Note: the PDK is modified. The flow below ran on IHP SG13G2 with a modified .lib file, in which the cells' delays, pin capacitances and power were randomly rescaled. The results are therefore not those of the original IHP SG13G2. The other PDK files (.lef, .gds, wire RC) are unchanged.

--- src/rtl/idelay_group_pkg.sv ---
// idelay_group_pkg: shared definitions for the delay-tap group controller.
//   - state_e        : controller FSM states (ST_VERIFY exists only when
//                      IDELAY_GROUP_VERIFY_EN is defined)
//   - CTRL_*_BIT     : bit positions inside the CTRL register
//   - STATUS_*       : bit positions inside the STATUS register
//   - *_addr helpers : register offsets as a function of the channel count
package idelay_group_pkg;

    typedef enum logic [2:0] {
        ST_IDLE   = 3'd0,
        ST_SCAN   = 3'd1,
        ST_LOAD   = 3'd2,
        ST_WAIT   = 3'd3
`ifdef IDELAY_GROUP_VERIFY_EN
        , ST_VERIFY = 3'd4
`endif
    } state_e;

    localparam int CTRL_COMMIT_BIT  = 0;
    localparam int CTRL_FORCE_BIT   = 1;
    localparam int CTRL_CLEAR_BIT   = 2;

    localparam int STATUS_BUSY_BIT  = 0;
    localparam int STATUS_ERROR_BIT = 1;
    localparam int STATUS_FAIL_LSB  = 2;

    // First address past the shadow tap block
    function automatic int shadow_end_addr(input int channels);
        return channels;
    endfunction

    function automatic int ctrl_addr(input int channels);
        return channels;
    endfunction

    function automatic int status_addr(input int channels);
        return channels + 1;
    endfunction

endpackage

--- src/rtl/lowest_set_index.sv ---
// lowest_set_index: priority encoder returning the lowest set bit of vec.
//   vec   in  WIDTH   request vector
//   idx   out IDX_W   index of the lowest set bit (0 when none set)
//   valid out 1       at least one bit of vec is set
module lowest_set_index #(
    parameter int WIDTH = 8,
    parameter int IDX_W = 3
) (
    input  logic [WIDTH-1:0] vec,
    output logic [IDX_W-1:0] idx,
    output logic             valid
);

    logic [IDX_W-1:0] idx_s;
    logic             valid_s;

    // Scan from the top down so the lowest set bit is the last one kept
    always_comb begin
        idx_s   = '0;
        valid_s = 1'b0;
        for (int i = WIDTH - 1; i >= 0; i--) begin
            if (vec[i]) begin
                idx_s   = IDX_W'(i);
                valid_s = 1'b1;
            end else begin
                valid_s = valid_s;
            end
        end
    end

    assign idx   = idx_s;
    assign valid = valid_s;

endmodule

--- src/rtl/idelay_group_ctrl.sv ---
// idelay_group_ctrl: shadow-register front end for a bank of delay cells.
// Holds one tap value per channel; a commit walks the dirty channels in
// ascending order, strobing each cell once and waiting (bounded by TIMEOUT)
// for its done pulse.
// Optional feature: define IDELAY_GROUP_VERIFY_EN to add a VERIFY state that
// compares the cell readback with the shadow value after each load.
// Ports:
//   NATIVE_CLK, rst_n                 clock, async active-low reset
//   NATIVE_EN/WR/ADDR/DATA_IN         register request
//   NATIVE_DATA_OUT, NATIVE_READY     registered response (1 cycle later)
//   dly_load, dly_value               one-hot load strobe and shared value
//   dly_done, dly_readback            per-cell completion and current taps
//   busy, error                       sequence active, sticky failure
module idelay_group_ctrl
    import idelay_group_pkg::*;
#(
    parameter int CHANNELS   = 8,
    parameter int TAP_WIDTH  = 9,
    parameter int TIMEOUT    = 255,
    parameter int ADDR_WIDTH = $clog2(CHANNELS + 2)
) (
    input  logic                          NATIVE_CLK,
    input  logic                          rst_n,
    input  logic                          NATIVE_EN,
    input  logic                          NATIVE_WR,
    input  logic [ADDR_WIDTH-1:0]         NATIVE_ADDR,
    input  logic [TAP_WIDTH-1:0]          NATIVE_DATA_IN,
    output logic [TAP_WIDTH-1:0]          NATIVE_DATA_OUT,
    output logic                          NATIVE_READY,
    output logic [CHANNELS-1:0]           dly_load,
    output logic [TAP_WIDTH-1:0]          dly_value,
    input  logic [CHANNELS-1:0]           dly_done,
    input  logic [CHANNELS*TAP_WIDTH-1:0] dly_readback,
    output logic                          busy,
    output logic                          error
);

    localparam int IDX_W = (CHANNELS > 1) ? $clog2(CHANNELS) : 1;
    localparam logic [ADDR_WIDTH-1:0] SHADOW_END  = ADDR_WIDTH'(shadow_end_addr(CHANNELS));
    localparam logic [ADDR_WIDTH-1:0] CTRL_ADDR   = ADDR_WIDTH'(ctrl_addr(CHANNELS));
    localparam logic [ADDR_WIDTH-1:0] STATUS_ADDR = ADDR_WIDTH'(status_addr(CHANNELS));
    localparam logic [CHANNELS-1:0]   ONE_LSB     = CHANNELS'(1'b1);
    localparam logic [15:0]           TMO_LIMIT   = 16'(TIMEOUT);

    state_e                 state_r, next_state_s;
    logic [IDX_W-1:0]       ch_r;
    logic [15:0]            cnt_r;
    logic [TAP_WIDTH-1:0]   shadow_r [CHANNELS];
    logic [CHANNELS-1:0]    dirty_r;
    logic [CHANNELS-1:0]    fail_r;
    logic                   error_r;
    logic                   busy_r;
    logic                   ready_r;
    logic [TAP_WIDTH-1:0]   data_out_r;
    logic [CHANNELS-1:0]    dly_load_r;
    logic [TAP_WIDTH-1:0]   dly_value_r;

    logic                   is_shadow_s;
    logic                   wr_shadow_s;
    logic                   wr_ctrl_s;
    logic                   commit_s;
    logic                   force_s;
    logic                   clear_s;
    logic [IDX_W-1:0]       addr_idx_s;
    logic [IDX_W-1:0]       enc_idx_s;
    logic                   enc_valid_s;
    logic [TAP_WIDTH-1:0]   status_s;
    logic [TAP_WIDTH-1:0]   rd_data_s;
    logic [TAP_WIDTH-1:0]   load_val_s;
    logic                   fail_set_s;
    logic [CHANNELS-1:0]    set_mask_s;
    logic [CHANNELS-1:0]    clr_mask_s;

`ifdef IDELAY_GROUP_VERIFY_EN
    logic [TAP_WIDTH-1:0]   rb_val_s;
    assign rb_val_s = dly_readback[ch_r*TAP_WIDTH +: TAP_WIDTH];
`else
    logic                   unused_readback_s;
    assign unused_readback_s = ^dly_readback;
`endif

    assign is_shadow_s = (NATIVE_ADDR < SHADOW_END);
    assign addr_idx_s  = NATIVE_ADDR[IDX_W-1:0];
    assign wr_shadow_s = NATIVE_EN & NATIVE_WR & is_shadow_s;
    assign wr_ctrl_s   = NATIVE_EN & NATIVE_WR & (NATIVE_ADDR == CTRL_ADDR);
    assign force_s     = wr_ctrl_s & NATIVE_DATA_IN[CTRL_FORCE_BIT];
    assign commit_s    = wr_ctrl_s & (NATIVE_DATA_IN[CTRL_COMMIT_BIT] | NATIVE_DATA_IN[CTRL_FORCE_BIT]);
    assign clear_s     = wr_ctrl_s & NATIVE_DATA_IN[CTRL_CLEAR_BIT];
    // {fail_mask, error, busy}; fail bits beyond the data width are dropped
    assign status_s    = TAP_WIDTH'({fail_r, error_r, busy_r});

    lowest_set_index #(
        .WIDTH (CHANNELS),
        .IDX_W (IDX_W)
    ) u_scan (
        .vec   (dirty_r),
        .idx   (enc_idx_s),
        .valid (enc_valid_s)
    );

    // Read data mux: shadows, STATUS, zero for CTRL and unmapped addresses
    always_comb begin
        rd_data_s = '0;
        if (is_shadow_s) begin
            rd_data_s = shadow_r[addr_idx_s];
        end else if (NATIVE_ADDR == STATUS_ADDR) begin
            rd_data_s = status_s;
        end else begin
            rd_data_s = '0;
        end
    end

    // Load value with bypass, so a same-cycle write to the picked channel is not lost
    always_comb begin
        load_val_s = shadow_r[enc_idx_s];
        if (wr_shadow_s && (addr_idx_s == enc_idx_s)) begin
            load_val_s = NATIVE_DATA_IN;
        end else begin
            load_val_s = shadow_r[enc_idx_s];
        end
    end

    // Next-state logic and per-channel failure detection
    always_comb begin
        next_state_s = state_r;
        fail_set_s   = 1'b0;
        case (state_r)
            ST_IDLE: begin
                if (commit_s) begin
                    next_state_s = ST_SCAN;
                end else begin
                    next_state_s = ST_IDLE;
                end
            end
            ST_SCAN: begin
                if (enc_valid_s) begin
                    next_state_s = ST_LOAD;
                end else begin
                    next_state_s = ST_IDLE;
                end
            end
            ST_LOAD: begin
                next_state_s = ST_WAIT;
            end
            ST_WAIT: begin
                // done on the timeout cycle still counts as success
                if (dly_done[ch_r]) begin
`ifdef IDELAY_GROUP_VERIFY_EN
                    next_state_s = ST_VERIFY;
`else
                    next_state_s = ST_SCAN;
`endif
                end else if (cnt_r == TMO_LIMIT) begin
                    next_state_s = ST_SCAN;
                    fail_set_s   = 1'b1;
                end else begin
                    next_state_s = ST_WAIT;
                end
            end
`ifdef IDELAY_GROUP_VERIFY_EN
            ST_VERIFY: begin
                next_state_s = ST_SCAN;
                if (rb_val_s != shadow_r[ch_r]) begin
                    fail_set_s = 1'b1;
                end else begin
                    fail_set_s = 1'b0;
                end
            end
`endif
            default: begin
                next_state_s = ST_IDLE;
            end
        endcase
    end

    // Dirty mask updates: writes and force set bits, the LOAD cycle clears one
    always_comb begin
        set_mask_s = '0;
        clr_mask_s = '0;
        if (force_s) begin
            set_mask_s = '1;
        end else if (wr_shadow_s) begin
            set_mask_s = ONE_LSB << addr_idx_s;
        end else begin
            set_mask_s = '0;
        end
        if (state_r == ST_LOAD) begin
            clr_mask_s = ONE_LSB << ch_r;
        end else begin
            clr_mask_s = '0;
        end
    end

    // FSM state register
    always_ff @(posedge NATIVE_CLK or negedge rst_n) begin
        if (!rst_n) begin
            state_r <= ST_IDLE;
        end else begin
            state_r <= next_state_s;
        end
    end

    // Active channel capture and WAIT timeout counter
    always_ff @(posedge NATIVE_CLK or negedge rst_n) begin
        if (!rst_n) begin
            ch_r  <= '0;
            cnt_r <= 16'd0;
        end else begin
            if (state_r == ST_SCAN && enc_valid_s) begin
                ch_r <= enc_idx_s;
            end
            if (state_r == ST_WAIT && next_state_s == ST_WAIT) begin
                cnt_r <= cnt_r + 16'd1;
            end else begin
                cnt_r <= 16'd0;
            end
        end
    end

    // Shadow tap storage and dirty mask; a set in the LOAD cycle beats the clear
    always_ff @(posedge NATIVE_CLK or negedge rst_n) begin
        if (!rst_n) begin
            for (int i = 0; i < CHANNELS; i++) begin
                shadow_r[i] <= '0;
            end
            dirty_r <= '0;
        end else begin
            if (wr_shadow_s) begin
                shadow_r[addr_idx_s] <= NATIVE_DATA_IN;
            end
            dirty_r <= (dirty_r & ~clr_mask_s) | set_mask_s;
        end
    end

    // Sticky error and fail mask; clear is applied before a same-cycle failure
    always_ff @(posedge NATIVE_CLK or negedge rst_n) begin
        if (!rst_n) begin
            fail_r  <= '0;
            error_r <= 1'b0;
        end else if (fail_set_s) begin
            fail_r  <= (clear_s ? '0 : fail_r) | (ONE_LSB << ch_r);
            error_r <= 1'b1;
        end else if (clear_s) begin
            fail_r  <= '0;
            error_r <= 1'b0;
        end else begin
            fail_r  <= fail_r;
            error_r <= error_r;
        end
    end

    // Registered outputs: register response, busy and the cell load strobe
    always_ff @(posedge NATIVE_CLK or negedge rst_n) begin
        if (!rst_n) begin
            ready_r     <= 1'b0;
            data_out_r  <= '0;
            busy_r      <= 1'b0;
            dly_load_r  <= '0;
            dly_value_r <= '0;
        end else begin
            ready_r    <= NATIVE_EN;
            data_out_r <= (NATIVE_EN && !NATIVE_WR) ? rd_data_s : '0;
            busy_r     <= (next_state_s != ST_IDLE);
            if (state_r == ST_SCAN && enc_valid_s) begin
                dly_load_r  <= ONE_LSB << enc_idx_s;
                dly_value_r <= load_val_s;
            end else begin
                dly_load_r  <= '0;
                dly_value_r <= '0;
            end
        end
    end

    assign NATIVE_READY    = ready_r;
    assign NATIVE_DATA_OUT = data_out_r;
    assign dly_load        = dly_load_r;
    assign dly_value       = dly_value_r;
    assign busy            = busy_r;
    assign error           = error_r;

endmodule

--- config.mk ---
export PLATFORM = ihp-sg13g2
export DESIGN_NAME = idelay_group_ctrl
export DESIGN_NICKNAME = d
export VERILOG_FILES = /design/src/rtl/idelay_group_pkg.sv /design/src/rtl/lowest_set_index.sv /design/src/rtl/idelay_group_ctrl.sv
export SDC_FILE = /design/constraint.sdc
export NUM_CORES = 1
export LEC_CHECK = 0
export ABC_CLOCK_PERIOD_IN_PS = 900
export BUFFER_PORTS_ARGS = -buffer_cell sg13g2_buf_2
export CAP_MARGIN = 30
export CORE_ASPECT_RATIO = 0.9
export CORE_MARGIN = 20
export CORE_UTILIZATION = 51
export CTS_CLUSTER_SIZE = 7
export DETAILED_ROUTE_END_ITERATION = 8
export LIB_FILES = /design/modified/sg13g2_stdcell_typ_1p20V_25C.lib
export PLACE_DENSITY = 0.78
export SYNTH_ARGS = -nofsm -noshare
export SYNTH_HDL_FRONTEND = slang
export SYNTH_HIERARCHICAL = 1
export SYNTH_SLANG_ARGS = --single-unit
--- constraint.sdc ---
create_clock -name NATIVE_CLK -period 0.9 [get_ports NATIVE_CLK]
set_input_delay 0.045 -clock NATIVE_CLK [delete_from_list [all_inputs] [get_ports NATIVE_CLK]]
set_output_delay 0.045 -clock NATIVE_CLK [all_outputs]
set_load 0.01 [all_outputs]
--- ihp-sg13g2_excerpts/config.mk ---
# Some lines of ihp-sg13g2/config.mk
# A value set with ?= is a default, which the design's own settings replace.
export DONT_USE_CELLS += \
sg13g2_lgcp_1 \
sg13g2_sighold \
sg13g2_slgcp_1 \
sg13g2_dfrbp_2
export IO_PLACER_V ?= Metal2
export IO_PLACER_H ?= Metal3
export MIN_ROUTING_LAYER    ?= Metal2
export MAX_ROUTING_LAYER    ?= Metal5
--- ihp-sg13g2_excerpts/tech.lef ---
# Some lines of ihp-sg13g2/lef/sg13g2_tech.lef
LAYER Metal1
  TYPE ROUTING ;
  DIRECTION HORIZONTAL ;
  PITCH 0.42 ;
  WIDTH 0.16 ;
END Metal1
LAYER Metal2
  TYPE ROUTING ;
  DIRECTION VERTICAL ;
  PITCH 0.48 ;
  WIDTH 0.20 ;
END Metal2
LAYER Metal3
  TYPE ROUTING ;
  DIRECTION HORIZONTAL ;
  PITCH 0.42 ;
  WIDTH 0.20 ;
END Metal3
LAYER Metal4
  TYPE ROUTING ;
  DIRECTION VERTICAL ;
  PITCH 0.48 ;
  WIDTH 0.20 ;
END Metal4
LAYER Metal5
  TYPE ROUTING ;
  DIRECTION HORIZONTAL ;
  PITCH 0.42 ;
  WIDTH 0.20 ;
END Metal5
# Some lines of ihp-sg13g2/lef/sg13g2_stdcell.lef
SITE CoreSite
  CLASS CORE ;
  SIZE 0.48 BY 3.78 ;
END CoreSite
--- ihp-sg13g2_excerpts/setRC.tcl ---
# Some lines of ihp-sg13g2/setRC.tcl
# kohm/um and pF/um, for estimates until the routed wires are extracted.
set_layer_rc -layer Metal2 -resistance 2.53519E-03 -capacitance 1.69121E-04
set_layer_rc -layer Metal3 -resistance 1.54329E-03 -capacitance 1.82832E-04
set_layer_rc -layer Metal4 -resistance 6.31424E-04 -capacitance 1.66454E-04
set_layer_rc -layer Metal5 -resistance 6.84051E-04 -capacitance 8.57431E-05
set_wire_rc -signal -resistance 2.07259E-03 -capacitance 1.73072E-04
set_wire_rc -clock -resistance 2.48603E-03 -capacitance 1.44812E-04
--- ihp-sg13g2_excerpts/modified/cells.lib ---
/* modified .lib: these are not the original PDK's values */
/* An excerpt, not the whole library; the values are the modified ones that the flow read. Cells:
   for some kinds of gate, the type with the most total area after synthesis of run 1. Some cells of
   the worst setup path after layout of run 1 are included. Delay tables are given for some arcs of
   that path, cut to the rows and columns near its slews and loads. Where several tables fit an
   arc's edges, the slowest sets its delay; tables that set no delay on this path are left out.
   Further tables are examples, with their first few index points only. Other cells, attributes and
   tables are omitted. */
/* /design/modified/sg13g2_stdcell_typ_1p20V_25C.lib (modified) */
library (sg13g2_stdcell_typ_1p20V_25C) {
  delay_model : table_lookup;
  capacitive_load_unit (1,pf);
  leakage_power_unit : "1pW";
  time_unit : "1ns";
  voltage_unit : "1V";
  nom_voltage : 1.2;
  power_lut_template (POWER_7x7ds1) {
    variable_1 : input_transition_time;
    variable_2 : total_output_net_capacitance;
  }
  lu_table_template (TIMING_DELAY_7x7ds1) {
    variable_1 : input_net_transition;
    variable_2 : total_output_net_capacitance;
  }
  power_lut_template (passive_POWER_7x1ds1) {
    variable_1 : input_transition_time;
  }
  cell (sg13g2_a22oi_1) {
    area : 10.8486;
    cell_leakage_power : 183.302;
    pin (Y) {
      direction : "output";
      function : "!((A1*A2)+(B1*B2))";
      max_capacitance : 0.3;
      timing () {
        related_pin : "A1";
        timing_sense : negative_unate;
        timing_type : combinational;
        cell_rise (TIMING_DELAY_7x7ds1) {
          index_1 ("0.0186, 0.0966, 0.174");
          index_2 ("0.001, 0.0234");
          values ( \
            "0.0621866, 0.213382", \
            "0.0943322, 0.251684", \
            "0.113448, 0.283566" \
          );
        }
      }
    }
    pin (A1) {
      direction : "input";
      capacitance : 0.00273118;
      rise_capacitance : 0.0027109;
      fall_capacitance : 0.00275145;
    }
    pin (A2) {
      direction : "input";
      capacitance : 0.00272421;
      rise_capacitance : 0.00276941;
      fall_capacitance : 0.00267901;
    }
    pin (B1) {
      direction : "input";
      capacitance : 0.00267333;
      rise_capacitance : 0.00279404;
      fall_capacitance : 0.00255262;
    }
    pin (B2) {
      direction : "input";
      capacitance : 0.00265354;
      rise_capacitance : 0.00270934;
      fall_capacitance : 0.00259776;
    }
  }
  cell (sg13g2_and2_1) {
    area : 9.072;
    cell_leakage_power : 366.043;
    pin (X) {
      direction : "output";
      function : "(A*B)";
      max_capacitance : 0.3;
      timing () {
        related_pin : "A";
        timing_sense : positive_unate;
        timing_type : combinational;
        cell_rise (TIMING_DELAY_7x7ds1) {
          index_1 ("0.0186, 0.0966, 0.174");
          index_2 ("0.001, 0.0234, 0.039");
          values ( \
            "0.0470712, 0.0959082, 0.126937", \
            "0.0699259, 0.119454, 0.150429", \
            "0.0849238, 0.135038, 0.166174" \
          );
        }
      }
    }
    pin (A) {
      direction : "input";
      capacitance : 0.00221203;
      rise_capacitance : 0.0022136;
      fall_capacitance : 0.00221044;
    }
    pin (B) {
      direction : "input";
      capacitance : 0.00220642;
      rise_capacitance : 0.00225286;
      fall_capacitance : 0.00215998;
    }
  }
  cell (sg13g2_buf_2) {
    area : 9.072;
    cell_leakage_power : 263.24;
    pin (X) {
      direction : "output";
      function : "A";
      max_capacitance : 0.6;
    }
    pin (A) {
      direction : "input";
      capacitance : 0.00298596;
      rise_capacitance : 0.00303582;
      fall_capacitance : 0.00293609;
    }
  }
  cell (sg13g2_buf_8) {
    area : 23.5872;
    pin (X) {
      direction : "output";
      function : "A";
      max_capacitance : 2.4;
      timing () {
        related_pin : "A";
        timing_sense : positive_unate;
        timing_type : combinational;
        cell_fall (TIMING_DELAY_7x7ds1) {
          index_1 ("0.0186, 0.0966");
          index_2 ("0.001, 0.1872");
          values ( \
            "0.0390853, 0.0797221", \
            "0.0621228, 0.10351" \
          );
        }
      }
    }
    pin (A) {
      direction : "input";
      capacitance : 0.00976499;
      rise_capacitance : 0.00992809;
      fall_capacitance : 0.0096019;
    }
  }
  cell (sg13g2_dfrbpq_1) {
    area : 48.9888;
    cell_leakage_power : 1322.24;
    pin (Q) {
      direction : "output";
      function : "IQ";
      max_capacitance : 0.3;
    }
    pin (CLK) {
      direction : "input";
      capacitance : 0.00282507;
      rise_capacitance : 0.00302874;
      fall_capacitance : 0.00258746;
      internal_power () {
        rise_power (passive_POWER_7x1ds1) {
          index_1 ("0.0186, 0.0966");
          values ( \
            "0.0115991, 0.0111935" \
          );
        }
      }
    }
    pin (D) {
      direction : "input";
      capacitance : 0.00144801;
      rise_capacitance : 0.00143772;
      fall_capacitance : 0.00145831;
    }
    pin (RESET_B) {
      direction : "input";
      capacitance : 0.00518839;
      rise_capacitance : 0.00519852;
      fall_capacitance : 0.00517995;
    }
    ff (IQ,IQN) {
      clear : "RESET_B'";
      clocked_on : "CLK";
      next_state : "D";
    }
  }
  cell (sg13g2_dfrbpq_2) {
    area : 50.8032;
    pin (Q) {
      direction : "output";
      function : "IQ";
      max_capacitance : 0.6;
      timing () {
        related_pin : "CLK";
        timing_sense : non_unate;
        timing_type : rising_edge;
        cell_rise (TIMING_DELAY_7x7ds1) {
          index_1 ("0.0186, 0.0966");
          index_2 ("0.001, 0.0468");
          values ( \
            "0.113886, 0.162687", \
            "0.139419, 0.188214" \
          );
        }
      }
    }
    pin (CLK) {
      direction : "input";
      capacitance : 0.00283464;
      rise_capacitance : 0.00303865;
      fall_capacitance : 0.00259662;
    }
    pin (D) {
      direction : "input";
      capacitance : 0.00145175;
      rise_capacitance : 0.0014416;
      fall_capacitance : 0.0014619;
    }
    pin (RESET_B) {
      direction : "input";
      capacitance : 0.00523333;
      rise_capacitance : 0.0052439;
      fall_capacitance : 0.00522453;
    }
    ff (IQ,IQN) {
      clear : "RESET_B'";
      clocked_on : "CLK";
      next_state : "D";
    }
  }
  cell (sg13g2_inv_1) {
    area : 5.4432;
    cell_leakage_power : 77.4939;
    pin (Y) {
      direction : "output";
      function : "!(A)";
      max_capacitance : 0.3;
      timing () {
        related_pin : "A";
        timing_sense : negative_unate;
        timing_type : combinational;
        cell_rise (TIMING_DELAY_7x7ds1) {
          index_1 ("0.0186, 0.0966, 0.174");
          index_2 ("0.001, 0.0234");
          values ( \
            "0.0191252, 0.0789541", \
            "0.0370451, 0.118462", \
            "0.0459971, 0.149758" \
          );
        }
      }
    }
    pin (A) {
      direction : "input";
      capacitance : 0.00243733;
      rise_capacitance : 0.00248132;
      fall_capacitance : 0.00239335;
    }
  }
  cell (sg13g2_mux2_1) {
    area : 18.144;
    cell_leakage_power : 401.533;
    pin (X) {
      direction : "output";
      function : "(!S*A0)+(S*A1)";
      max_capacitance : 0.3;
      timing () {
        related_pin : "A0";
        timing_sense : positive_unate;
        timing_type : combinational;
        cell_rise (TIMING_DELAY_7x7ds1) {
          index_1 ("0.0186, 0.0966");
          index_2 ("0.001, 0.0234, 0.039");
          values ( \
            "0.06221, 0.117818, 0.152772", \
            "0.0901744, 0.146045, 0.181074" \
          );
        }
      }
      internal_power () {
        related_pin : "S";
        rise_power (POWER_7x7ds1) {
          index_1 ("0.0186, 0.0966, 0.174");
          index_2 ("0.001, 0.0234, 0.039");
          values ( \
            "0.00526453, 0.00548527, 0.00550122", \
            "0.00521155, 0.0054211, 0.00545498", \
            "0.00519345, 0.00536194, 0.00539767" \
          );
        }
      }
    }
    pin (A0) {
      direction : "input";
      capacitance : 0.00244688;
      rise_capacitance : 0.00248425;
      fall_capacitance : 0.00240951;
    }
    pin (A1) {
      direction : "input";
      capacitance : 0.00253846;
      rise_capacitance : 0.00257567;
      fall_capacitance : 0.00250124;
    }
    pin (S) {
      direction : "input";
      capacitance : 0.00444427;
      rise_capacitance : 0.004485;
      fall_capacitance : 0.00440355;
    }
  }
  cell (sg13g2_nand2_1) {
    area : 7.2576;
    cell_leakage_power : 103.994;
    pin (Y) {
      direction : "output";
      function : "!(A*B)";
      max_capacitance : 0.3;
    }
    pin (A) {
      direction : "input";
      capacitance : 0.0024819;
      rise_capacitance : 0.00251777;
      fall_capacitance : 0.00244603;
    }
    pin (B) {
      direction : "input";
      capacitance : 0.00256118;
      rise_capacitance : 0.00266259;
      fall_capacitance : 0.00245977;
    }
  }
  cell (sg13g2_nand2_2) {
    area : 10.8864;
    pin (Y) {
      direction : "output";
      function : "!(A*B)";
      max_capacitance : 0.6;
      timing () {
        related_pin : "B";
        timing_sense : negative_unate;
        timing_type : combinational;
        cell_fall (TIMING_DELAY_7x7ds1) {
          index_1 ("0.0966, 0.174");
          index_2 ("0.001, 0.0468");
          values ( \
            "0.0372811, 0.110599", \
            "0.0459721, 0.131107" \
          );
        }
      }
    }
    pin (A) {
      direction : "input";
      capacitance : 0.00480879;
      rise_capacitance : 0.00488843;
      fall_capacitance : 0.00472917;
    }
    pin (B) {
      direction : "input";
      capacitance : 0.00491329;
      rise_capacitance : 0.00511899;
      fall_capacitance : 0.0047076;
    }
  }
  cell (sg13g2_nor2b_1) {
    area : 9.072;
    pin (Y) {
      direction : "output";
      function : "!(A+!B_N)";
      max_capacitance : 0.3;
      timing () {
        related_pin : "A";
        timing_sense : negative_unate;
        timing_type : combinational;
        cell_fall (TIMING_DELAY_7x7ds1) {
          index_1 ("0.0186, 0.0966");
          index_2 ("0.001, 0.0234");
          values ( \
            "0.0159614, 0.0538101", \
            "0.0314478, 0.0874452" \
          );
        }
      }
    }
    pin (A) {
      direction : "input";
      capacitance : 0.00321583;
      rise_capacitance : 0.00329712;
      fall_capacitance : 0.00313454;
    }
    pin (B_N) {
      direction : "input";
      capacitance : 0.00249252;
      rise_capacitance : 0.00252574;
      fall_capacitance : 0.00245931;
    }
  }
  cell (sg13g2_nor3_2) {
    area : 16.3296;
    cell_leakage_power : 230.28;
    pin (Y) {
      direction : "output";
      function : "!(A+B+C)";
      max_capacitance : 0.6;
    }
    pin (A) {
      direction : "input";
      capacitance : 0.00633566;
      rise_capacitance : 0.0062633;
      fall_capacitance : 0.00640802;
    }
    pin (B) {
      direction : "input";
      capacitance : 0.00632698;
      rise_capacitance : 0.00632517;
      fall_capacitance : 0.00632878;
    }
    pin (C) {
      direction : "input";
      capacitance : 0.00612904;
      rise_capacitance : 0.00631747;
      fall_capacitance : 0.00594059;
    }
  }
  cell (sg13g2_o21ai_1) {
    area : 9.072;
    cell_leakage_power : 341.928;
    pin (Y) {
      direction : "output";
      function : "!((A1+A2)*B1)";
      max_capacitance : 0.3;
      timing () {
        related_pin : "A1";
        timing_sense : negative_unate;
        timing_type : combinational;
        cell_rise (TIMING_DELAY_7x7ds1) {
          index_1 ("0.0186, 0.0966, 0.174");
          index_2 ("0.001, 0.0234, 0.039");
          values ( \
            "0.051468, 0.172193, 0.254858", \
            "0.0734182, 0.197145, 0.280027", \
            "0.0876907, 0.218499, 0.301685" \
          );
        }
      }
      internal_power () {
        related_pin : "B1";
        rise_power (POWER_7x7ds1) {
          index_1 ("0.0186, 0.0966");
          index_2 ("0.001, 0.0234");
          values ( \
            "0.00148448, 0.00193465", \
            "0.00135005, 0.00172776" \
          );
        }
      }
    }
    pin (A1) {
      direction : "input";
      capacitance : 0.00343898;
      rise_capacitance : 0.00353346;
      fall_capacitance : 0.0033445;
    }
    pin (A2) {
      direction : "input";
      capacitance : 0.00340741;
      rise_capacitance : 0.00359809;
      fall_capacitance : 0.00321673;
    }
    pin (B1) {
      direction : "input";
      capacitance : 0.00327382;
      rise_capacitance : 0.00336561;
      fall_capacitance : 0.00318203;
    }
  }
  cell (sg13g2_or2_1) {
    area : 9.072;
    cell_leakage_power : 150.512;
    pin (X) {
      direction : "output";
      function : "(A+B)";
      max_capacitance : 0.3;
    }
    pin (A) {
      direction : "input";
      capacitance : 0.002765;
      rise_capacitance : 0.00275442;
      fall_capacitance : 0.00277557;
    }
    pin (B) {
      direction : "input";
      capacitance : 0.00257277;
      rise_capacitance : 0.00263084;
      fall_capacitance : 0.0025147;
    }
  }
  cell (sg13g2_or2_2) {
    area : 10.8864;
    pin (X) {
      direction : "output";
      function : "(A+B)";
      max_capacitance : 0.6;
      timing () {
        related_pin : "B";
        timing_sense : positive_unate;
        timing_type : combinational;
        cell_fall (TIMING_DELAY_7x7ds1) {
          index_1 ("0.0186, 0.0966");
          index_2 ("0.001, 0.0468, 0.078");
          values ( \
            "0.0811012, 0.136876, 0.163522", \
            "0.105477, 0.161426, 0.188292" \
          );
        }
      }
    }
    pin (A) {
      direction : "input";
      capacitance : 0.00275082;
      rise_capacitance : 0.00273769;
      fall_capacitance : 0.00276396;
    }
    pin (B) {
      direction : "input";
      capacitance : 0.00255767;
      rise_capacitance : 0.00261635;
      fall_capacitance : 0.00249897;
    }
  }
  cell (sg13g2_xnor2_1) {
    area : 14.5152;
    cell_leakage_power : 373.953;
    pin (Y) {
      direction : "output";
      function : "!(A^B)";
      max_capacitance : 0.3;
    }
    pin (A) {
      direction : "input";
      capacitance : 0.00646506;
      rise_capacitance : 0.00650323;
      fall_capacitance : 0.00642689;
    }
    pin (B) {
      direction : "input";
      capacitance : 0.00585156;
      rise_capacitance : 0.00587605;
      fall_capacitance : 0.00582706;
    }
  }
  cell (sg13g2_xor2_1) {
    area : 14.5152;
    pin (X) {
      direction : "output";
      function : "(A^B)";
      max_capacitance : 0.3;
      timing () {
        related_pin : "B";
        timing_sense : positive_unate;
        timing_type : combinational;
        when : "!A";
        cell_fall (TIMING_DELAY_7x7ds1) {
          index_1 ("0.0186, 0.0966");
          index_2 ("0.001, 0.0234, 0.039");
          values ( \
            "0.0850127, 0.14897, 0.18592", \
            "0.117787, 0.183261, 0.220527" \
          );
        }
      }
    }
    pin (A) {
      direction : "input";
      capacitance : 0.00660706;
      rise_capacitance : 0.0066857;
      fall_capacitance : 0.00652841;
    }
    pin (B) {
      direction : "input";
      capacitance : 0.00590595;
      rise_capacitance : 0.00599929;
      fall_capacitance : 0.00581262;
    }
  }
}
(results with the modified .lib)
# The excerpt's cells in the synthesized netlist of run 1
# synth_cell_usage
lib_cell,n,area_um2
dfrbpq_1,137,6711.5
mux2_1,92,1669.2
o21ai_1,31,281.2
nand2_1,30,217.7
nor3_2,11,179.6
xnor2_1,12,174.2
buf_2,19,172.4
inv_1,30,163.3
a22oi_1,10,108.5
and2_1,10,90.7
xor2_1,5,72.6
nor2b_1,7,63.5
buf_8,2,47.2
or2_1,3,27.2
nand2_2,1,10.9
or2_2,1,10.9
other types (22),158,2605.5
total,559,12606.1

# Worst setup path after layout of run 1, arc by arc
# With extracted wires. A load is pins plus wire; the timer also models wire resistance, so a delay can differ from the table's value at that load.
# layout_path_start
kind,register to register
launch_clock_arrival_ns,0.2184
# layout_arcs
lib_cell,arc,edge_in_out,input_wire_delay_ns,in_slew_ns,fanout,load_cap_pF,cell_delay_ns
dfrbpq_2,CLK->Q,rise->rise,0.0000,0.0133,3,0.0153,0.1273
buf_2,A->X,rise->rise,0.0002,0.0300,2,0.0098,0.0464
nor2b_1,A->Y,rise->fall,0.0001,0.0194,1,0.0047,0.0224
o21ai_1,A1->Y,fall->rise,0.0000,0.0207,1,0.0115,0.1084
nand2_2,B->Y,rise->fall,0.0002,0.1098,3,0.0189,0.0680
xor2_1,B->X,fall->fall,0.0003,0.0509,1,0.0048,0.1097
or4_1,C->X,fall->fall,0.0000,0.0555,2,0.0079,0.1456
or2_2,B->X,fall->fall,0.0000,0.0397,3,0.0306,0.1233
buf_8,A->X,fall->fall,0.0005,0.0529,4,0.0443,0.0584
o21ai_1,A1->Y,fall->rise,0.0012,0.0200,1,0.0068,0.0830
# layout_path_end
t_arrival_ns,1.1139
required_time_ns,1.0290
setup_slack_ns,-0.0848

(results with the modified .lib)
==> metrics.yaml, run 1 <==
power:
  design_power_total_mw: 21.5
  irDropWorstVdd_mv: 25.8
  pwr_density_cell_nw_per_um2: 1400
  leakagePower_nw: 1140
critical_path:
  crit_fanout: 4
  worst_ep_arrival_time_ns: 1.11
  critical_path_buffer_and_inverter_count: 2
  timing.critical_path.max_delay_family: "simple AND/OR/NAND/NOR gates"
  r2r-start: "dirty_r[6]"
  nature_of_the_critical_path_endpoint: "register"
  worst_r2r_path_depth: 9
  critPathMostFrequentCell: "sg13g2_o21ai_1"
  startpoint: "dirty_r[6]"
  crit_type: "register to register"
  worstSetupPathDepth: 9
  critical-path-slowest-cell: "sg13g2_or4_1"
  rrSetupSlack_ns: -0.08
  cp_slowest_stage_delay_ns: 0.15
  crit_path_cell_trace: "buf_2, nor2b_1, o21ai_1, nand2_2, xor2_1, or4_1, or2_2, buf_8, o21ai_1"
  startpoint_type: "register"
  worst_setup_path_endpoint: "dly_value[2]"
  worst-endpoint-required_ns: 1.03
  rr_endpoint: "dly_value[2]"
floorplan:
  row_count: 38
  io_pins: 126
  start_util_pct: 53.2
  dieWidth_um: 206
  fp.dieArea_sq_um: 38900
  die_y_um: 189
  taps: 0
  coreArea_sq_um: 23700
grt:
  grt_start_max_net_pins: 17
  antenna_found_initial: 0
  global_route.usage.total_pct: 8.36
  vias_in_the_first_global_route: 5305
  residual_overflow_from_global_routing: 0
  first_pass_grt_wire_length_um: 37100
clock_tree:
  clock_slew_seen_by_the_registers_of_the_worst_setup_and_hold_paths_ns: 0.02
  insertion_delay_ns: 0.23
  tritoncts: "built"
  cts_buffers: 49
  cts.sink_count: 137
  clock_tree_root_buffer_cell: "sg13g2_buf_8"
  cts_buffer_depth: 3
  cts.htree.levels: 5
sta:
  fin_worst_skew_ns: 0.00751
  transition_at_the_pin_with_the_smallest_max_transition_slack_ns: 0.174
  number_of_max_fanout_violations_in_the_final_report: 1
  grt_setup_unrepaired: "true"
  worst_slew_margin_rel_pct: 93.0
  worst_slack_setup_final_ns: -0.0848
  setup_violations: 9
  slew_viol_final: 0
  finalCritPeriodShare_pct: 109
  timing_hold_violations_final: 0
  max_freq_mhz: 1020
  finalCriticalPeriod_ns: 0.985
cells_and_area:
  final_cell_mix: "132 x sg13g2_dfrbpq_1, 92 x sg13g2_mux2_1, 82 x sg13g2_buf_1, 77 x sg13g2_buf_2, 40 x sg13g2_buf_8"
  final_core_utilization_pct: 64.8
  layout.cells.most_common: "sg13g2_dfrbpq_1"
  final_nets: 833
  fillers: 1052
  seqCellArea_sq_um: 6720
  multi_input_comb_area_sq_um: 5250
  antenna-diode-count: 0
  layout-area-overhead-vs-synth_pct: 22.0
  layout-drive-gt1-share_pct: 23.3
synth:
  register_area_share_after_synthesis_pct: 53.2
  yosys_register_bits: 137
  postSynthNetCount: 656
  synth_cells: 559
  netlist-cell-type-count: 38
  syn_area_sq_um: 12600
  postSynthAreaPerCell_sq_um: 22.6
  synth.yosys.warnings: 4
detailed_routing:
  detail-route-antenna-nets: 0
  metal3_length_um: 11000
  wl_per_cell_um: 32.7
  wirelength_um: 24300
  post-route-drc-count: 0
  viasPerCell: 6.71
  dr_wl_metal4_um: 710
  detail_route.first_pass.iterations: 4
  wl_metal2_um: 12600
  dr_total_vias: 4983
  dr.first_iter.drc_count: 332
place:
  worst_slack_at_placement_ns: -0.0965
  globalplace.congestion: 0.505
  dpl.hpwl_um: 17400
  buffer_ports.inserted: 53
flow_run:
  max_cap_violations: 0
outcome:
  run_status: "finished with violations"
  violated_checks: "fanout limit, setup timing"
min_path:
  hold_class: "input pin to register"
registers in the layout, summed over array words and instances (netlist names), 2 cells and up:
signal,cells
dly_load,8
NATIVE_DATA_OUT,9
shadow_r,72
cnt_r,16
dirty_r,8
dly_value,9
state_r,2
ch_r,3
fail_r,7
worst min-delay path by stage:
stage,startpoint,end,slack [ns],depth (start not counted)
floorplan,NATIVE_EN,NATIVE_READY,0.07,0
global route,NATIVE_DATA_IN[0],dly_value[0],0.03,3
detailed placement,NATIVE_EN,NATIVE_READY,0.12,1
CTS,NATIVE_DATA_IN[2],dly_value[2],-0.006,3
global placement,NATIVE_EN,NATIVE_READY,0.12,1
finish,NATIVE_DATA_IN[0],dly_value[0],0.03,3
worst reg2reg max path: stages (launching register included):
cell and delay [ns]:
sg13g2_dfrbpq_2 0.13, sg13g2_buf_2 0.05, sg13g2_nor2b_1 0.02, sg13g2_o21ai_1 0.11, sg13g2_nand2_2 0.07, sg13g2_xor2_1 0.11, sg13g2_or4_1 0.15, sg13g2_or2_2 0.12
sg13g2_buf_8 0.06, sg13g2_o21ai_1 0.08
per-stage QoR:
stage               TNS [ns]  hold WS [ns]  std cells  cell area (sq um)
global route          -0.985        0.0269        743              15400
CTS                   -0.160      -0.00557        739              15300
detailed placement    -0.693         0.118        666              13500
finish                -0.539        0.0285        743              15400
floorplan                  0        0.0669        559              12600
global placement      -0.475         0.117        666              13500
timing repair:
action | CTS | global route
pin swaps | 5 | 7
endpoints found under the hold margin | 23 | 3
setup buffers | 7 | 2
hold buffers | 8 | 2
gates resized for setup | 11 | 10
endpoints found under the setup margin | 9 | 29
power breakdown:
part           switching [mW]  internal (mW)
sequential              0.556           10.4
combinational            2.26           2.01
clock                    2.34           3.97
total                    5.15           16.4
cells in the mapped netlist:
| library cell | instances | share of area (%) |
|---|---|---|
| sg13g2_a21o_1 | 2 | 0.20 |
| sg13g2_a21oi_1 | 2 | 0.14 |
| sg13g2_a221oi_1 | 4 | 0.46 |
| sg13g2_a22oi_1 | 10 | 0.86 |
| sg13g2_and2_1 | 10 | 0.72 |
| sg13g2_and3_1 | 3 | 0.30 |
| sg13g2_and4_1 | 1 | 0.12 |
| sg13g2_buf_1 | 21 | 1.2 |
| sg13g2_buf_16 | 1 | 0.36 |
| sg13g2_buf_2 | 19 | 1.4 |
| sg13g2_buf_4 | 6 | 0.69 |
| sg13g2_buf_8 | 2 | 0.37 |
| sg13g2_dfrbpq_1 | 137 | 53 |
| sg13g2_inv_1 | 30 | 1.3 |
| sg13g2_inv_2 | 1 | 0.058 |
| sg13g2_mux2_1 | 92 | 13 |
| sg13g2_mux2_2 | 1 | 0.16 |
| sg13g2_mux4_1 | 36 | 11 |
| sg13g2_nand2_1 | 30 | 1.7 |
| sg13g2_nand2_2 | 1 | 0.086 |
| sg13g2_nand2b_1 | 5 | 0.36 |
| sg13g2_nand3_1 | 24 | 1.7 |
| sg13g2_nand3b_1 | 2 | 0.20 |
| sg13g2_nand4_1 | 10 | 0.86 |
| sg13g2_nor2_1 | 15 | 0.86 |
| sg13g2_nor2_2 | 3 | 0.26 |
| sg13g2_nor2b_1 | 7 | 0.50 |
| sg13g2_nor2b_2 | 2 | 0.20 |
| sg13g2_nor3_1 | 10 | 0.72 |
| sg13g2_nor3_2 | 11 | 1.4 |
| sg13g2_nor4_1 | 7 | 0.60 |
| sg13g2_nor4_2 | 1 | 0.17 |
| sg13g2_o21ai_1 | 31 | 2.2 |
| sg13g2_or2_1 | 3 | 0.22 |
| sg13g2_or2_2 | 1 | 0.086 |
| sg13g2_or4_1 | 1 | 0.12 |
| sg13g2_xnor2_1 | 12 | 1.4 |
| sg13g2_xor2_1 | 5 | 0.58 |
cell type report:
cell class,count,share of cell area [%]
Sequential cell,137,43.7
Timing Repair Buffer,175,10.8
Inverter,31,1.11
Clock buffer,58,10.3
Multi-Input combinational cell,342,34.1
layer usage:
layer	GRT usage (%)	part of all wire [%]	vias up
Metal1	-	-	2516
Metal5	0	0	-
Metal3	13.6	45	102
Metal4	0.148	2.9	0
Metal2	20.4	52	2365
cells by family (layout without fill, tap and decap cells):
family          Yosys count  count (layout)  share of synthesized area (%)
simple gates            147             147                           11.3
mux                     129             129                           24.3
xor+xnor                 17              17                           1.96
buf+inv                  80             264                           5.35
flops                   137             137                           53.2
compound gates           49              49                           3.90
Note: power is estimated with default switching activity, not from simulation.
==> inputs of run 2 (changes only) <==
Settings changed: GPL_TIMING_DRIVEN set to 0, MAX_ROUTING_LAYER set to Metal4, TNS_END_PERCENT set to 50.
(results with the modified .lib)
==> run 2 against run 1 <==
Against the previous run:
- the flow still finishes with violations (fanout limit, setup timing)
- core utilization grew 1.4 points
- non-clock buffer count up 11
- combinational power increased by 15%
- critical path depth is 1 higher
- die area unchanged
- clock power grew 0.8%
- cell area up 2.2%
- largest cell class unchanged
==> metrics.yaml, run 2 (synthesis gave the netlist of run 1 again) <==
min_path:
  worst_hold_path.num_cells: 4  # +1
  hold_class: "input pin to register"
cells_and_area:
  final_nets: 844  # +1.3%
  fillers: 1016  # -3.4%
  layout-drive-gt1-share_pct: 25.9  # +2.6 points
  final_cell_mix: "127 x sg13g2_dfrbpq_1, 92 x sg13g2_mux2_1, 81 x sg13g2_buf_2, 80 x sg13g2_buf_1, 42 x sg13g2_buf_8"
  layout.cells.non_filler: 754  # +1.5%
  antenna-diode-count: 0  # unchanged
  reg_top3: "shadow_r x72, cnt_r x16"
  max_flop_register: "shadow_r"
  multi_input_comb_area_sq_um: 5280  # +0.73%
  layout.cells.most_common: "sg13g2_dfrbpq_1"
  seqCellArea_sq_um: 6730  # +0.13%
  flip_flop_count_of_the_largest_register_all_copies_and_words_added: 72  # unchanged
  final_area_sq_um: 15700  # +2.2%
  layout-area-overhead-vs-synth_pct: 24.7
floorplan:
  io_pins: 126  # unchanged
  die_y_um: 189  # unchanged
  fp.dieArea_sq_um: 38900  # unchanged
  start_util_pct: 53.2  # unchanged
  row_count: 38  # unchanged
  coreArea_sq_um: 23700  # unchanged
  taps: 0  # unchanged
  dieWidth_um: 206  # unchanged
outcome:
  violated_checks: "fanout limit, setup timing"
  run_status: "finished with violations"
critical_path:
  startpoint: "dirty_r[6]"
  worst_setup_path_endpoint: "dly_value[8]"
  nature_of_the_critical_path_endpoint: "register"
  r2r-start: "dirty_r[6]"
  worst_r2r_path_depth: 10  # +1
  critPathMostFrequentCell: "sg13g2_buf_8"
  crit_type: "register to register"
  worst_ep_arrival_time_ns: 1.22  # +0.11 ns
  crit_path_cell_trace: "o21ai_1, a21oi_2, buf_8, xor2_1, or4_1, buf_8, buf_16, or2_2, buf_8, o21ai_1"
  critical_path_buffer_and_inverter_count: 4  # +2
  timing.critical_path.max_delay_family: "compound AO/OA/AOI/OAI gates"
  worst-endpoint-required_ns: 1.03  # about the same
  rr_endpoint: "dly_value[8]"
  rrSetupSlack_ns: -0.19  # -0.10 ns
  worstSetupPathDepth: 10  # +1
  critical-path-slowest-cell: "sg13g2_or4_1"
  crit_fanout: 7  # +3
  startpoint_type: "register"
  cp_slowest_stage_delay_ns: 0.17  # +0.02 ns
sta:
  grt_setup_unrepaired: "true"
  finalCritPeriodShare_pct: 121  # +11 points
  setup_violations: 9  # unchanged
  number_of_max_fanout_violations_in_the_final_report: 1  # unchanged
  max_freq_mhz: 920  # -9.4%
  finalCriticalPeriod_ns: 1.09  # +0.102 ns
  transition_at_the_pin_with_the_smallest_max_transition_slack_ns: 0.246  # +0.0715 ns
  timing_hold_violations_final: 0  # unchanged
  fin_worst_skew_ns: 0.00908  # +0.00157 ns
  worst_slack_setup_final_ns: -0.187  # -0.102 ns
  tns_ns: -1.51  # -0.972 ns
  slew_viol_final: 0  # unchanged
  worst_slew_margin_rel_pct: 90.2  # -2.9 points
power:
  design_power_total_mw: 22.3  # +3.4%
  pwr_density_cell_nw_per_um2: 1420  # +1.2%
  irDropWorstVdd_mv: 18.1  # -30%
  leakagePower_nw: 1110  # -2.2%
grt:
  vias_in_the_first_global_route: 5481  # +3.3%
  first_pass_grt_wire_length_um: 40300  # +8.6%
  residual_overflow_from_global_routing: 0  # unchanged
  antenna_found_initial: 0  # unchanged
  grt_start_max_net_pins: 17  # unchanged
  global_route.usage.total_pct: 12.8  # +4.4 points
detailed_routing:
  viasPerCell: 6.88  # +2.7%
  dr_total_vias: 5191  # +4.2%
  wl_per_cell_um: 35.5  # +8.6%
  detail-route-antenna-nets: 0  # unchanged
  wl_metal2_um: 13300  # +5.7%
  metal3_length_um: 12100  # +10%
  post-route-drc-count: 0  # unchanged
  dr_wl_metal4_um: 1380  # +94%
  detail_route.first_pass.iterations: 6  # +2
  wirelength_um: 26800  # +10%
  dr.first_iter.drc_count: 233  # -30%
flow_run:
  max_cap_violations: 0  # unchanged
clock_tree:
  cts_buffer_depth: 3  # unchanged
  clock_slew_seen_by_the_registers_of_the_worst_setup_and_hold_paths_ns: 0.01  # about the same
  cts.sink_count: 137  # unchanged
  tritoncts: "built"
  cts_buffers: 49  # unchanged
  clock_tree_root_buffer_cell: "sg13g2_buf_8"
  insertion_delay_ns: 0.23  # about the same
  cts.htree.levels: 5  # unchanged
place:
  globalplace.congestion: 0.627  # +24%
  place.detailed.instances: 664  # -0.30%
  buffer_ports.inserted: 42  # -21%
  dpl.hpwl_um: 19100  # +9.5%
  place_area_sq_um: 13400  # -0.20%
[run 2: final cells by class]
type,instances,area share [%]
sequential,137,42.8
multi-input combinational,342,33.6
clock buffer,58,10.1
timing repair buffer,140,9.27
buffer,46,3.14
inverter,31,1.08
[run 2: how the worst min path moves through the flow]
| stage | endpoint | start | slack, ns |
|---|---|---|---|
| finish | dirty_r[2] | NATIVE_ADDR[2] | 0.02 |
| global route | dirty_r[2] | NATIVE_ADDR[2] | 0.02 |
| CTS | dirty_r[2] | NATIVE_ADDR[2] | 0.001 |
| detailed placement | NATIVE_READY | NATIVE_EN | 0.12 |
| global placement | NATIVE_READY | NATIVE_EN | 0.12 |
| floorplan | NATIVE_READY | NATIVE_EN | 0.07 |
[run 2: repair_timing]
| action | in CTS | in global routing |
|---|---|---|
| hold endpoints to repair | 17 | 0 |
| setup endpoints to repair | 39 | 70 |
| pin swaps | 12 | 12 |
| resized for setup | 47 | 26 |
| hold buffers | 10 | 0 |
| setup buffers | 17 | 9 |
[run 2: worst reg2reg max path, stage by stage, from the launching register on]
cell and delay [ns]:
sg13g2_dfrbpq_2 0.13, sg13g2_o21ai_1 0.08, sg13g2_a21oi_2 0.11, sg13g2_buf_8 0.06, sg13g2_xor2_1 0.09, sg13g2_or4_1 0.17
sg13g2_buf_8 0.05, sg13g2_buf_16 0.04, sg13g2_or2_2 0.10, sg13g2_buf_8 0.05, sg13g2_o21ai_1 0.10
[run 2: routing by layer]
metal,share of wire (%),GRT usage (%)
Metal3,45,14.9
Metal5,0,-
Metal4,5.1,0.456
Metal2,50,22.5
[run 2: power breakdown]
part / internal (mW) / total, mW / switching [mW]
Sequential: 10.4 / 11.0 / 0.583
Combinational: 2.34 / 4.91 / 2.57
Clock: 3.97 / 6.36 / 2.39
Total: 16.7 / 22.3 / 5.54
[run 2: metrics by stage]
stage | hold slack, ns | setup WS (ns) | util, %
4_1_cts | 0.00141 | -0.189 | 65.6
6_report | 0.0226 | -0.187 | 66.3
3_5_place_dp | 0.117 | -0.449 | 56.7
2_1_floorplan | 0.0669 | 0.0165 | -
3_3_place_gp | 0.117 | -0.304 | 54.8
5_1_grt | 0.0246 | -0.225 | 66.3
==> inputs of run 3 (changes only) <==
Settings changed: ABC_AREA set to 1.
(results with the modified .lib)
==> run 3 against run 2 <==
Against the previous run:
- the flow still finishes with violations (fanout limit, setup timing)
- via count increased by 41%
- global-route usage increased by 2.8 points
- clock skew increased by 0.015 ns
- synthesized area decreased by 2.4%
- critical endpoint is now dly_value[3]
==> metrics.yaml, run 3 <==
power:
  irDropWorstVdd_mv: 30.6  # +69%
  pwr_density_cell_nw_per_um2: 1430  # +0.54%
  leakagePower_nw: 1030  # -7.4%
  design_power_total_mw: 23.3  # +4.7%
sta:
  worst_slew_margin_rel_pct: 83.8  # -6.4 points
  grt_setup_unrepaired: "true"
  finalCriticalPeriod_ns: 1.04  # -0.0427 ns
  timing_hold_violations_final: 0  # unchanged
  setup_violations: 15  # +6
  finalCritPeriodShare_pct: 116  # -4.7 points
  slew_viol_final: 0  # unchanged
  fin_worst_skew_ns: 0.0242  # +0.0152 ns
  max_freq_mhz: 957  # +4.1%
  number_of_max_fanout_violations_in_the_final_report: 1  # unchanged
  timing.hold.ws_ns: 0.0389  # +0.0162 ns
  transition_at_the_pin_with_the_smallest_max_transition_slack_ns: 0.406  # +0.160 ns
  worst_slack_setup_final_ns: -0.144  # +0.0427 ns
critical_path:
  worst_ep_arrival_time_ns: 1.20  # -0.02 ns
  startpoint_type: "register"
  crit_fanout: 3  # -4
  cp_slowest_stage_delay_ns: 0.13  # -0.04 ns
  nature_of_the_critical_path_endpoint: "register"
  worst_r2r_path_depth: 17  # +7
  critical-path-slowest-cell: "sg13g2_dfrbpq_2"
  rrSetupSlack_ns: -0.14  # +0.04 ns
  r2r-start: "dirty_r[5]"
  rr_endpoint: "dly_value[3]"
  crit_path_cell_trace: "inv_8, nand2_2, o21ai_1, nand3_1, inv_2, buf_8, nor2_2, buf_8, buf_8, buf_1, nand2_2, nand2_2, a21oi_2, nand3_1, o21ai_1, a21o_1, inv_1"
  crit_type: "register to register"
  worst-endpoint-required_ns: 1.05  # +0.02 ns
cells_and_area:
  max_flop_register: "shadow_r"
  antenna-diode-count: 0  # unchanged
  layout-area-overhead-vs-synth_pct: 33.1
  final_nets: 1185  # +40%
  layout-drive-gt1-share_pct: 21.5  # -4.4 points
  layout.cells.most_common: "sg13g2_nand2_1"
  reg_top3: "shadow_r x72, cnt_r x16"
  final_cell_mix: "209 x sg13g2_nand2_1, 147 x sg13g2_buf_1, 129 x sg13g2_dfrbpq_1, 128 x sg13g2_o21ai_1, 80 x sg13g2_buf_2"
  flip_flop_count_of_the_largest_register_all_copies_and_words_added: 72  # unchanged
  fillers: 990  # -2.6%
  layout.cells.non_filler: 1095  # +45%
grt:
  first_pass_grt_wire_length_um: 49600  # +23%
  antenna_found_initial: 0  # unchanged
  global_route.usage.total_pct: 15.6  # +2.8 points
  vias_in_the_first_global_route: 6938  # +27%
  grt_start_max_net_pins: 17  # unchanged
  residual_overflow_from_global_routing: 0  # unchanged
detailed_routing:
  dr.first_iter.drc_count: 742  # +220%
  post-route-drc-count: 0  # unchanged
  detail-route-antenna-nets: 0  # unchanged
  wl_metal2_um: 14800  # +12%
  viasPerCell: 6.68  # -2.9%
  dr_wl_metal4_um: 4230  # +210%
  wl_per_cell_um: 30.9  # -13%
  detail_route.first_pass.iterations: 5  # -1
  wirelength_um: 33800  # +26%
  dr_total_vias: 7320  # +41%
  metal3_length_um: 14700  # +21%
clock_tree:
  cts.sink_count: 137  # unchanged
  insertion_delay_ns: 0.23  # about the same
  tritoncts: "built"
  cts.htree.levels: 5  # unchanged
  clock_tree_root_buffer_cell: "sg13g2_buf_8"
  cts_buffers: 49  # unchanged
  clock_slew_seen_by_the_registers_of_the_worst_setup_and_hold_paths_ns: 0.01  # about the same
  cts_buffer_depth: 3  # unchanged
synth:
  syn_area_sq_um: 12300  # -2.4%
  share_of_the_synthesized_area_in_the_top_cell_type_pct: 54.5  # +1.3 points
  yosysMostFrequentCell: "sg13g2_nand2_1"
  postSynthNetCount: 918  # +40%
  synthTopCellsByCount: "230 x sg13g2_nand2_1, 137 x sg13g2_dfrbpq_1, 128 x sg13g2_o21ai_1"
  synthTopCellsByArea: "sg13g2_dfrbpq_1 55%, sg13g2_nand2_1 14%, sg13g2_o21ai_1 9.4%"
  register_area_share_after_synthesis_pct: 54.5  # +1.3 points
  synth.yosys.warnings: 4  # unchanged
  synth_ff_type: "sg13g2_dfrbpq_1"
  postSynthAreaPerCell_sq_um: 15.0  # -34%
  netlist-cell-type-count: 27  # -29%
  synth_cells: 821  # +47%
  yosysTopAreaCell: "sg13g2_dfrbpq_1"
  yosys_register_bits: 137  # unchanged
outcome:
  violated_checks: "fanout limit, setup timing"
  run_status: "finished with violations"
floorplan:
  taps: 0  # unchanged
  die_y_um: 187  # -0.95%
  dieWidth_um: 204  # -0.97%
  fp.dieArea_sq_um: 38200  # -1.9%
  coreArea_sq_um: 23400  # -1.2%
  row_count: 38  # unchanged
  io_pins: 126  # unchanged
  start_util_pct: 52.5  # -0.66 points
place:
  globalplace.congestion: 0.634  # +1.1%
  buffer_ports.inserted: 52  # +24%
  dpl.hpwl_um: 22300  # +17%
  place.detailed.instances: 943  # +42%
flow_run:
  max_cap_violations: 0  # unchanged
min_path:
  hold_class: "input pin to asynchronous set/reset pin"
run 3: changes by cell type after synthesis, sizes merged, moves of 12 or more:
cell	delta
nor3	-13
mux4	-36
mux2	-93
buf	-14
inv	+64
o21ai	+97
nand2	+207
xnor2	-12
nand3	+36
run 3: worst max path at each step:
| stage | start | to | slack, ns | depth (start not counted) |
|---|---|---|---|---|
| floorplan | dirty_r[6] | dly_value[3] | -0.005 | 18 |
| global placement | rst_n | cnt_r[1] | -0.32 | 1 |
| detailed placement | dirty_r[6] | dly_value[3] | -0.38 | 19 |
| CTS | dirty_r[5] | dly_value[1] | -0.09 | 15 |
| global route | dirty_r[5] | dly_value[0] | -0.19 | 16 |
| finish | dirty_r[5] | dly_value[3] | -0.14 | 17 |
run 3: routing by layer:
metal,track usage (%),share of wire (%),vias to the layer above
Metal5,-,0,-
Metal4,1.87,13,0
Metal3,17.4,44,573
Metal2,26.9,44,3398
Metal1,-,-,3349
run 3: cell type report:
type,count,area (sq um),share of cell area [%]
repair buffers,218,2180,13.3
multi-input cells,554,4950,30.2
plain buffers,33,294,1.80
flip-flops and latches,137,6730,41.1
clock buffers,58,1590,9.69
inverters,95,637,3.89
run 3: kinds of logic (layout without fill, tap and decap cells):
group                  count (synthesis)  in the layout  synth area share, %
flip-flops                           137            137                 54.5
XOR/XNOR                               3              3                0.354
AO/OA/AOI/OAI                        164            164                 13.0
buffers and inverters                130            404                 6.55
AND/OR/NAND/NOR                      387            387                 25.6
run 3: what timing repair did:
item,4_1_cts,5_1_grt
hold endpoints to repair,8,2
resized for setup,90,51
hold buffers,8,2
setup buffers,58,36
setup endpoints to repair,78,54
cloned,0,0
pin swaps,31,33
run 3: where the power goes:
part / internal [mW] / switching, mW
sequential: 10.4 / 0.572
combinational: 2.33 / 3.67
clock: 3.97 / 2.44
total: 16.7 / 6.68
run 3: per-stage QoR:
stage	instance area (sq um)	setup TNS, ns	util, %	worst slack [ns]
floorplan	12300	-0.00464	-	-0.00464
global placement	12800	-52.30	54.6	-0.321
detailed placement	13300	-23.93	56.8	-0.384
CTS	15900	-0.567	67.8	-0.0932
global route	16400	-1.74	69.8	-0.191
finish	16400	-0.983	69.8	-0.144
run 3: worst max-delay path, delay by kind of cell (launching register included):
family	cells	cell delay (ns)
flip-flops	1	0.13
buffers and inverters	7	0.29
AND/OR/NAND/NOR	6	0.26
AO/OA/AOI/OAI	4	0.30
